--- src/rtl/pulse_synch_pkg.sv ---
// Shared types and default parameters for the pulse synchronizer transmit side.
package pulse_synch_pkg;

  localparam int unsigned SYNC_STAGES_DEF = 2;
  localparam int unsigned PEND_W_DEF      = 4;

  // Four-phase handshake states.
  typedef enum logic [1:0] {
    ST_IDLE   = 2'd0,
    ST_REQ_HI = 2'd1,
    ST_REQ_LO = 2'd2
  } state_e;

endpackage

--- src/rtl/bit_synch.sv ---
// Multi-flop single-bit synchronizer; also used by the slow-side receiver.
module bit_synch #(
  parameter int unsigned STAGES = 2
) (
  input  logic i_clk,
  input  logic i_rst,
  input  logic i_d,
  output logic o_q
);

  logic [STAGES-1:0] r_chain;

  // Shift the asynchronous input through the flop chain.
  always_ff @(posedge i_clk) begin
    if (i_rst) begin
      r_chain <= '0;
    end else begin
      r_chain <= {r_chain[STAGES-2:0], i_d};
    end
  end

  assign o_q = r_chain[STAGES-1];

endmodule

--- src/rtl/pulse_synch_tx.sv ---
// Fast-domain side of a pulse synchronizer: queues single-cycle events and
// sends each one as a four-phase req/ack handshake to a slow-domain receiver.
module pulse_synch_tx
  import pulse_synch_pkg::*;
#(
  parameter int unsigned SYNC_STAGES = SYNC_STAGES_DEF,
  parameter int unsigned PEND_W      = PEND_W_DEF
) (
  input  logic              i_clk,
  input  logic              i_rst,
  input  logic              i_pulse,
  input  logic              i_ack,
  output logic              o_req,
  output logic              o_busy,
  output logic [PEND_W-1:0] o_pending,
  output logic              o_done,
  output logic              o_overflow
);

  localparam logic [PEND_W-1:0] PEND_MAX = '1;

  state_e            r_state;
  state_e            w_state_nxt;
  logic              r_req;
  logic              r_busy;
  logic              r_done;
  logic              r_overflow;
  logic [PEND_W-1:0] r_pending;

  logic              w_ack_s;
  logic              w_start;
  logic              w_done;
  logic              w_inc;
  logic              w_dec;
  logic              w_overflow;
  logic [PEND_W-1:0] w_pending_nxt;

  // Bring the receiver acknowledge into this clock domain.
  bit_synch #(
    .STAGES (SYNC_STAGES)
  ) u_ack_synch (
    .i_clk (i_clk),
    .i_rst (i_rst),
    .i_d   (i_ack),
    .o_q   (w_ack_s)
  );

  // Next-state, completion and pending-counter update.
  always_comb begin
    w_state_nxt   = r_state;
    w_start       = 1'b0;
    w_done        = 1'b0;
    w_inc         = 1'b0;
    w_dec         = 1'b0;
    w_overflow    = 1'b0;
    w_pending_nxt = r_pending;

    case (r_state)
      ST_IDLE: begin
        if (i_pulse || (r_pending != '0)) begin
          w_state_nxt = ST_REQ_HI;
          w_start     = 1'b1;
        end
      end
      ST_REQ_HI: begin
        if (w_ack_s) begin
          w_state_nxt = ST_REQ_LO;
        end
      end
      ST_REQ_LO: begin
        if (!w_ack_s) begin
          w_done = 1'b1;
          if (i_pulse || (r_pending != '0)) begin
            w_state_nxt = ST_REQ_HI;
            w_start     = 1'b1;
          end else begin
            w_state_nxt = ST_IDLE;
          end
        end
      end
      default: begin
        w_state_nxt = ST_IDLE;
      end
    endcase

    // A pulse arriving as a transfer starts is sent directly; otherwise the
    // start drains one queued event and any pulse is queued.
    w_dec      = w_start && !i_pulse;
    w_inc      = i_pulse && !w_start;
    w_overflow = w_inc && (r_pending == PEND_MAX);

    if (w_dec) begin
      w_pending_nxt = r_pending - PEND_W'(1);
    end else if (w_inc && !w_overflow) begin
      w_pending_nxt = r_pending + PEND_W'(1);
    end
  end

  // State and registered outputs.
  always_ff @(posedge i_clk) begin
    if (i_rst) begin
      r_state    <= ST_IDLE;
      r_req      <= 1'b0;
      r_busy     <= 1'b0;
      r_done     <= 1'b0;
      r_overflow <= 1'b0;
      r_pending  <= '0;
    end else begin
      r_state    <= w_state_nxt;
      r_req      <= (w_state_nxt == ST_REQ_HI);
      r_busy     <= (w_state_nxt != ST_IDLE);
      r_done     <= w_done;
      r_overflow <= w_overflow;
      r_pending  <= w_pending_nxt;
    end
  end

  assign o_req      = r_req;
  assign o_busy     = r_busy;
  assign o_done     = r_done;
  assign o_overflow = r_overflow;
  assign o_pending  = r_pending;

endmodule

--- config.mk ---
export PLATFORM = asap7
export DESIGN_NAME = pulse_synch_tx
export DESIGN_NICKNAME = d
export VERILOG_FILES = /design/src/rtl/pulse_synch_pkg.sv /design/src/rtl/bit_synch.sv /design/src/rtl/pulse_synch_tx.sv
export SDC_FILE = /design/constraint.sdc
export NUM_CORES = 1
export LEC_CHECK = 0
export BUFFER_PORTS_ARGS = -buffer_cell BUFx3_ASAP7_75t_R
export CORE_MARGIN = 1
export CORE_UTILIZATION = 50
export CORNER = BC
export DETAILED_ROUTE_END_ITERATION = 7
export PLACE_DENSITY = 0.78
export SLEW_MARGIN = 25
export SYNTH_ARGS = -nofsm -noshare
export SYNTH_HDL_FRONTEND = slang
export SYNTH_SLANG_ARGS = --single-unit
--- constraint.sdc ---
# times in ps, capacitances in fF
create_clock -name i_clk -period 400 [get_ports i_clk]
set_clock_uncertainty 20 [all_clocks]
set_input_delay 0 -clock i_clk [delete_from_list [all_inputs] [get_ports i_clk]]
set_output_delay 0 -clock i_clk [all_outputs]
set_load 5 [all_outputs]
==> metrics.txt, run 1 <==
worst hold start=i_ack; Fmax=approximately 3600 MHz; pin count of the biggest net entering global routing=10; Tmin final=278 ps; CTS buffer count=3; max-slew violation count=0; cell family with most CP delay=compound AO/OA/AOI/OAI gates; Power Dens Cells=about 16000 mW/mm²; most used routing layer in global routing=M2; clk slew on worst S/H paths=16 ps; DRC=0; detailed-route via count=695; critical path type=reg2reg; simple-gate share of the synthesized area=between 20% and 30%; Port Buffer Count=11; M2 Usage GRT=11.3%; WP buf/inv=0; H-tree levels=1; clock sinks=11; vias in the first global route=642; Worst Hold Class=in2reg; GR Layer Usage M3=roughly 11%; CP arrival=between 200 and 300 ps; post-synthesis adder-cell area fraction=2.31%; FP Rows=15; Post-Syn Area=~9 µm²; # placed instances=roughly 110; Post-Route WL=151 µm; register area share after synthesis=36.4%; layout cell share with drive strength beyond 1=a little over two fifths; first-pass GRT wire length=265 µm; post-synthesis xor/xnor area fraction=1.82%; drt pass-1 iters=2; dpl ws=121 ps; crit path max-delay cell type=FAx1; Synth cell types=25; die width=6.20 µm; most frequent cells in the layout=18 x BUFx2, 15 x INVx1, 11 x BUFx3, 11 x DFFHQNx1, 4 x OR3x1; Worst-Margin Slew=63.3 ps; worst skew pair latency=30 ps; Area Growth Syn to Fin=29.6%; global routing usage on M4=2.93%; # diodes=0; Peak VDD IR=0.00375 V; max_cap viols=0; GRT Overall Usage=5.73%; relative slew slack=80.2%; per-cell routed wire length=1.22 µm; Compound-Gate Fraction of Synth Area=between 20% and 30%; Lkg Pwr=6.67 nW; HPWL Detailed=around 99 µm; worst path required time=402 ps; Die ar.=around 38 µm²; most used cell, CP=OAI21x1; Setup crit start kind=register; core area=16.8 µm²; die height=6.20 µm; deepest clock path buffer count=2; Fin Setup TNS=0 ps; initial core utilization=a little over half; PostCTS Resize Cnt=0; critical path launch point=r_state[1]; worst path cell trace=OAI21x1 -> AOI211x1 -> FAx1 -> OA211x2 -> OR5x1 -> OAI21x1; Overall Power=0.183 mW; Final Setup Violations=0; RSZ-0062 raised after global routing=no; I/O pins=12; Initial DRC Count=12; syn_nets=75; Critical Path Sink Type=register; Hold Violations, Final=0; Post-Route Utilization=67.9%; most common cell after layout, fill and taps aside=BUFx2; slowest cell delay on critical path=58 ps; yosys warns=1; status=complete, no violations; post-synthesis cell count=70; RR Startpoint=r_state[1]; CTS tree=built; Setup Buffers After CTS=0; Final GP Congestion=0.481; Hold Buf Count CTS=14; antenna viol nets, final=0; vias per cell=5.60; largest family of logic cells by synthesized area=compound AO/OA/AOI/OAI gates; GRT overflow=0; FF+latch count, synth=11; CP max FO=7; Layout Nets=100; Avg Cell Area, Syn=around 0.13 µm²; fin crit share=between 60% and 70%; Root Driver=BUFx2; setup slack after layout=between 100 and 150 ps; non-filler cells, final=124
-- final cells by class --
cell class / instances / area (µm²)
timing repair buffer: 25 / 1.98
tap: 30 / 0.875
inverter: 15 / 0.656
clock buffer: 4 / 0.292
multi-input combinational: 39 / 4.42
fill: 90 / 5.41
sequential: 11 / 3.21
-- tightest hold or removal path: cells and delay by family --
kind / cells / cell delay, ps
buffers and inverters: 5 / 58
and+or+nand+nor: 1 / 12
-- sequential cells by signal (all words and copies together), names as in the netlist --
register / cells
o_busy: 1
o_done: 1
o_overflow: 1
o_pending: 4
r_state: 2
u_ack_synch.r_chain: 2
-- metrics by stage --
step | hold slack (ps) | area [µm²]
after global routing | 8.38 | 11.4
final | 8.17 | 11.4
after floorplan | -20.5 | 8.82
after global placement | -7.00 | 10.1
after detailed placement | -6.64 | 10.1
after CTS | 7.95 | 11.4
-- cell families after synthesis --
group	count (synthesis)
AOI/OAI and AO/OA	17
xor gates and xnor gates	1
adders and majority gates	1
buffers and inverters	20
DFF	11
and+or+nand+nor	20
-- synth_stat cells, drive strengths merged --
cell / number / area (µm²)
OA211: 2 / 0.233
OR2: 2 / 0.175
FA: 1 / 0.204
AO21: 4 / 0.365
DFFHQN: 11 / 3.21
XNOR2: 1 / 0.160
BUF: 5 / 0.539
INV: 15 / 0.656
AND4: 3 / 0.306
OR4: 2 / 0.204
AOI211: 2 / 0.350
OR3: 4 / 0.350
AO31: 1 / 0.233
OR5: 1 / 0.117
AND3: 4 / 0.467
AOI21: 3 / 0.350
NOR2: 2 / 0.175
OA21: 2 / 0.204
OAI21: 3 / 0.350
AND2: 2 / 0.175
-- report_power, final --
| group | switching, mW | total (mW) | leakage (nW) | internal [mW] |
|---|---|---|---|---|
| Clock | 0.0144 | 0.0277 | 0.174 | 0.0133 |
| Sequential | 0.0116 | 0.0652 | 1.79 | 0.0536 |
| Combinational | 0.0431 | 0.0897 | 4.71 | 0.0467 |
| Total | 0.0691 | 0.183 | 6.67 | 0.114 |
-- final timing paths --
path / to / slack, ps / depth (start not counted)
setup / recovery: o_pending[1] / 122 / 6
hold / removal: u_ack_synch.r_chain[0] / 8 / 6
setup reg to reg: o_pending[1] / 122 / 6
hold reg to reg: u_ack_synch.r_chain[1] / 14 / 1
-- per-layer routing --
| metal | wire [µm] | up-vias |
|---|---|---|
| M1 | - | 278 |
| M2 | 53 | 362 |
| M3 | 73 | 45 |
| M4 | 18 | 10 |
| M5 | 5 | 0 |
| M6 | 0 | 0 |
| M7 | 0 | - |
No activity file was read; power rests on OpenSTA's default activity.
==> run 2: changes to the inputs <==
==> constraint.sdc (replaced) <==
# times in ps, capacitances in fF
create_clock -name i_clk -period 270 [get_ports i_clk]
set_clock_uncertainty 20 [all_clocks]
set_input_delay 0 -clock i_clk [delete_from_list [all_inputs] [get_ports i_clk]]
set_output_delay 0 -clock i_clk [all_outputs]
set_load 5 [all_outputs]
==> run 2 against run 1 <==
- clock power grew 47%
- count of clock-buffer cells in the layout is the same
- core utilization increased by 4.2 points
- non-clock buffer count is 8 higher
- largest power group unchanged
- sequential cell count unchanged
- sequential share of layout area is 1.6 points lower
- die area did not move
- critical path depth stayed put
- hold slack better by 0.69 ps
==> metrics.txt, run 2 (same netlist as run 1, synthesis figures left out) <==
hold path cells=6 (unchanged); max-slew violation count=0 (unchanged); Clock Power Share=14.3% (was 15.2%); Fin Setup TNS=0 ps (unchanged); RR Startpoint=o_pending[2] (was r_state[1]); GRT overflow=0 (unchanged); drt pass-1 iters=3 (was 2); Peak VDD IR=0.00520 V (was 0.00375 V); CTS buffer count=3 (unchanged); CP max FO=4 (was 7); Hold Violations, Final=0 (unchanged); Root Driver=BUFx2 (unchanged); Final Setup Violations=0 (unchanged); DRC=0 (unchanged); clk slew on worst S/H paths=16 ps (about the same); DP Area=10.8 µm² (was 10.1 µm²); Worst-Margin Slew=46.4 ps (was 63.3 ps); Flop pwr share=30.3% (was 35.7%); Critical Path Sink Type=register (unchanged); pin count of the biggest net entering global routing=10 (unchanged); crit path max-delay cell type=FAx1 (unchanged); RSZ-0062 raised after global routing=no (unchanged); deepest clock path buffer count=2 (unchanged); I/O pins=12 (unchanged); detailed-route via count=664 (was 695); fin crit share=88.1% (was 69.5%); worst path cell trace=AND3x4 -> AOI211x1 -> FAx1 -> OA211x2 -> OR5x1 -> OAI21x1 (was OAI21x1 -> AOI211x1 -> FAx1 -> OA211x2 -> OR5x1 -> OAI21x1); WHS=8.86 ps (was 8.17 ps); Int Pwr=0.180 mW (was 0.114 mW); layout cell share with drive strength beyond 1=48.0% (was 43.6%); CP Depth=6 (unchanged); DR top layer=M5 (unchanged); Port Buffer Count=11 (unchanged); R2R depth=6 (unchanged); CTS tree=built (unchanged); Net Sw Frac=36.8% (was 37.8%); cell family with most CP delay=simple AND/OR/NAND/NOR gates (was compound AO/OA/AOI/OAI gates); Final GP Congestion=0.489 (was 0.481); M4 wire len=13 µm (was 18 µm); relative slew slack=85.5% (was 80.2%); most common cell after layout, fill and taps aside=BUFx3 (was BUFx2); Tmin final=238 ps (was 278 ps); FP Rows=15 (unchanged); part of the power in combinational logic=55.4% (was 49.1%); Initial DRC Count=3 (was 12); max_cap viols=0 (unchanged); Setup crit start kind=register (unchanged); P_sw=0.105 mW (was 0.0691 mW); initial core utilization=52.4% (unchanged); Layout Nets=108 (was 100); per-cell routed wire length=1.11 µm (was 1.22 µm); core area=16.8 µm² (unchanged); Die ar.=38.4 µm² (unchanged); first-pass GRT wire length=254 µm (was 265 µm); post-route cell area=12.1 µm² (was 11.4 µm²); critical path launch point=o_pending[2] (was r_state[1]); vias per cell=5.03 (was 5.60); max reg flops=4 (unchanged); critical path type=reg2reg (unchanged); Overall Power=0.284 mW (was 0.183 mW); CP arrival=241 ps (was 280 ps); GRT Overall Usage=5.52% (was 5.73%); dpl ws=28.0 ps (was 121 ps); Post-Route WL=147 µm (was 151 µm); setup slack after layout=32.1 ps (was 122 ps); Worst Hold Class=in2reg (unchanged); Fmax=4200 MHz (was 3600 MHz); clock sinks=11 (unchanged); HPWL Detailed=109 µm (was 99 µm); # diodes=0 (unchanged); Power Dens Cells=23400 mW/mm² (was 16000 mW/mm²); WL M2=56 µm (was 53 µm); antenna viol nets, final=0 (unchanged); slowest cell delay on critical path=49 ps (was 58 ps); worst path required time=273 ps (was 402 ps); H-tree levels=1 (unchanged); Area Growth Syn to Fin=37.5% (was 29.6%); PostCTS Resize Cnt=0 (unchanged); Lkg Pwr=7.64 nW (was 6.67 nW); most frequent cells in the layout=19 x BUFx3, 18 x BUFx2, 15 x INVx1 (was 18 x BUFx2, 15 x INVx1, 11 x BUFx3, 11 x DFFHQNx1, 4 x OR3x1); die width=6.20 µm (unchanged); worst hold start=i_ack (unchanged); worst skew pair latency=30 ps (about the same); status=complete, no violations (unchanged); WP buf/inv=0 (unchanged); die height=6.20 µm (unchanged); M3 wire length=72 µm (was 73 µm); vias in the first global route=626 (was 642); Setup Buffers After CTS=0 (unchanged)
[run 2: cell types whose count changed in the layout (fill, tap and decap cells not counted), sizes merged]
| cell | before | now |
|---|---|---|
| BUF | 29 | 37 |
[run 2: through the flow]
step,util (%),instances
2_1_floorplan,-,70
3_3_place_gp,64.2,114
3_5_place_dp,64.2,114
4_1_cts,72.0,132
5_1_grt,72.0,132
6_report,72.0,132
[run 2: area by class of cell]
type / count / area, µm²
sequential: 11 / 3.21
fill: 92 / 4.71
multi-input combinational: 39 / 4.42
inverter: 15 / 0.656
timing repair buffer: 33 / 2.68
tap: 30 / 0.875
clock buffer: 4 / 0.292
[run 2: power by group through the flow]
stage	combinational [mW]	clock (mW)	sequential (mW)
after CTS	0.158	0.0411	0.0861
final	0.158	0.0407	0.0860
after floorplan	0.115	0	0.0927
after global routing	0.163	0.0431	0.0864
after detailed placement	0.152	0	0.0884
after global placement	0.151	0	0.0883
[run 2: per-layer routing]
metal / track usage, % / vias to the layer above
M1: - / 294
M5: 2.04 / 0
M4: 2.81 / 7
M2: 11.9 / 333
M3: 10.4 / 30
M6: 0 / 0
M7: 0 / -
[run 2: worst min-delay path: stages]
cell and delay, ps:
BUFx2 10, BUFx2 12, BUFx3 11, BUFx2 12, AND2x2 12, BUFx2 12
[run 2: path summary, 6_finish.rpt]
check                                 to  slack [ps]
setup / recovery            o_pending[1]          32
hold / removal    u_ack_synch.r_chain[0]           9
setup reg to reg            o_pending[1]          32
hold reg to reg   u_ack_synch.r_chain[1]          14
[run 2: repair_timing]
item,CTS,global route
setup endpoints to repair,0,0
hold buffers,14,0
hold endpoints to repair,11,0
==> run 3: changes to the inputs <==
--- a/config.mk
+++ b/config.mk
@@ -6,11 +6,12 @@
 export NUM_CORES = 1
 export LEC_CHECK = 0
 export BUFFER_PORTS_ARGS = -buffer_cell BUFx3_ASAP7_75t_R
-export CORE_MARGIN = 1
-export CORE_UTILIZATION = 50
+export CORE_AREA = 1 1 5.1 5.3
 export CORNER = BC
 export DETAILED_ROUTE_END_ITERATION = 7
-export PLACE_DENSITY = 0.78
+export DIE_AREA = 0 0 6.1 6.3
+export PLACE_DENSITY = 0.82
+export RECOVER_POWER = 50
 export SLEW_MARGIN = 25
 export SYNTH_ARGS = -nofsm -noshare
 export SYNTH_HDL_FRONTEND = slang
==> constraint.sdc (replaced) <==
# times in ps, capacitances in fF
create_clock -name i_clk -period 280 [get_ports i_clk]
set_clock_uncertainty 20 [all_clocks]
set_input_delay 0 -clock i_clk [delete_from_list [all_inputs] [get_ports i_clk]]
set_output_delay 0 -clock i_clk [all_outputs]
set_load 5 [all_outputs]
==> run 3 against run 2 <==
- total power decreased by 3.8%
- register-to-register slack improved by 5 ps
- non-clock buffer count decreased by 1
- largest power group unchanged
- highest routed layer unchanged
==> metrics.txt, run 3 (same netlist as run 1, synthesis figures left out) <==
most common cell after layout, fill and taps aside=BUFx2 (was BUFx3); Hold Violations, Final=0 (unchanged); antenna viol nets, final=0 (unchanged); worst skew pair latency=30 ps (about the same); Reg area=3.21 µm² (unchanged); clock sinks=11 (unchanged); GRT overflow=0 (unchanged); clk slew on worst S/H paths=17 ps (was 16 ps); die height=6.30 µm (was 6.20 µm); Final GP Congestion=0.504 (was 0.489); HPWL Detailed=114 µm (was 109 µm); CP max FO=4 (unchanged); Port Buffer Count=11 (unchanged); area of the multi-input gates=4.42 µm² (unchanged); Tmin final=243 ps (was 238 ps); Area Growth Syn to Fin=35.4% (was 37.5%); Initial DRC Count=0 (was 3); initial core utilization=53.8% (was 52.4%); pin count of the biggest net entering global routing=10 (unchanged); CP arrival=246 ps (was 241 ps); Final Setup Violations=0 (unchanged); CTS tree=built (unchanged); Worst-Margin Slew=46.9 ps (was 46.4 ps); vias in the first global route=690 (was 626); Layout Nets=107 (was 108); Root Driver=BUFx2 (unchanged); max-slew violation count=0 (unchanged); relative slew slack=85.3% (was 85.5%); worst path cell trace=AND3x4 -> AOI211x1 -> FAx1 -> OA211x2 -> OR5x1 -> OAI21x1 (unchanged); DRC=0 (unchanged); max_cap viols=0 (unchanged); crit path max-delay cell type=FAx1 (unchanged); slowest cell delay on critical path=50 ps (was 49 ps); Setup crit start kind=register (unchanged); Peak VDD IR=0.00424 V (was 0.00520 V); H-tree levels=1 (unchanged); max reg flops=4 (unchanged); status=complete, no violations (unchanged); I/O pins=12 (unchanged); Fin Setup TNS=0 ps (unchanged); die width=6.10 µm (was 6.20 µm); vias per cell=5.33 (was 5.03); Lkg Pwr=7.24 nW (was 7.64 nW); detailed-route via count=698 (was 664); Post-Route WL=156 µm (was 147 µm); GRT Overall Usage=5.56% (was 5.52%); WHS=9.09 ps (was 8.86 ps); CTS buffer count=3 (unchanged); Critical Path Sink Type=register (unchanged); most frequent cells in the layout=25 x BUFx2, 15 x INVx1, 11 x BUFx3, 11 x DFFHQNx1, 4 x OR3x1 (was 19 x BUFx3, 18 x BUFx2, 15 x INVx1); drt pass-1 iters=1 (was 3); Die ar.=38.4 µm² (about the same); Power Dens Cells=22900 mW/mm² (was 23400 mW/mm²); per-cell routed wire length=1.19 µm (was 1.11 µm); hold path cells=6 (unchanged); deepest clock path buffer count=2 (unchanged); Filler cells=88 (was 92); core area=16.4 µm² (was 16.8 µm²); PostCTS Resize Cnt=0 (unchanged); fin crit share=86.9% (was 88.1%); R2R depth=6 (unchanged); layout cell share with drive strength beyond 1=47.5% (was 48.0%); first-pass GRT wire length=272 µm (was 254 µm); RSZ-0062 raised after global routing=no (unchanged); Fmax=4110 MHz (was 4200 MHz); FP Rows=15 (unchanged); Worst Hold Class=in2reg (unchanged); critical path type=reg2reg (unchanged); worst path required time=283 ps (was 273 ps); # diodes=0 (unchanged)
==> run 3: per-layer routing <==
| layer | GRT usage [%] | part of all wire (%) | wire length, µm | vias up |
|---|---|---|---|---|
| M6 | 0 | 0 | 0 | 0 |
| M5 | 2.83 | 3.2 | 5 | 0 |
| M2 | 11.7 | 36 | 56 | 358 |
| M1 | - | - | - | 292 |
| M3 | 10.4 | 50 | 78 | 39 |
| M4 | 2.41 | 10 | 16 | 9 |
| M7 | 0 | 0 | 0 | - |
==> run 3: where the power goes <==
group	switching (mW)	internal [mW]
combinational	0.0746	0.0763
clock	0.0205	0.0190
sequential	0.00685	0.0765
==> run 3: through the flow <==
stage               instances  util, %  power, mW  area, µm²  worst slack (ps)
finish                    131     72.8      0.274       11.9              36.7
global route              131     72.8      0.281       11.9              29.2
CTS                       131     73.4      0.275       12.0              38.6
detailed placement        113     65.4      0.232       10.7              35.2
global placement          113     65.4      0.230       10.7              39.9
floorplan                  70        -      0.200       8.82              11.3
==> run 3: path summary, 6_finish.rpt <==
path	startpoint	to	slack, ps
hold / removal	i_ack	u_ack_synch.r_chain[0]	9
setup / recovery	o_pending[1]	o_pending[1]	37
hold reg to reg	u_ack_synch.r_chain[0]	u_ack_synch.r_chain[1]	14
setup reg to reg	o_pending[1]	o_pending[1]	37
==> run 3: area by class of cell <==
cell class                      instances  share of cell area (%)
Multi-Input combinational cell         39                    37.0
Sequential cell                        11                    26.9
Timing Repair Buffer                   32                    20.9
Tap cell                               30                    7.33
Inverter                               15                    5.49
Clock buffer                            4                    2.44
==> run 3: timing repair <==
action	4_1_cts	5_1_grt
setup buffers	0	0
setup endpoints to repair	0	0
hold endpoints to repair	11	0
hold buffers	14	0
==> run 3: critical path, delay by kind of cell (launching register included) <==
kind / cells / cell delay, ps
AOI/OAI and AO/OA: 3 / 61
adders and majority gates: 1 / 50
and+or+nand+nor: 2 / 60
DFF: 1 / 44
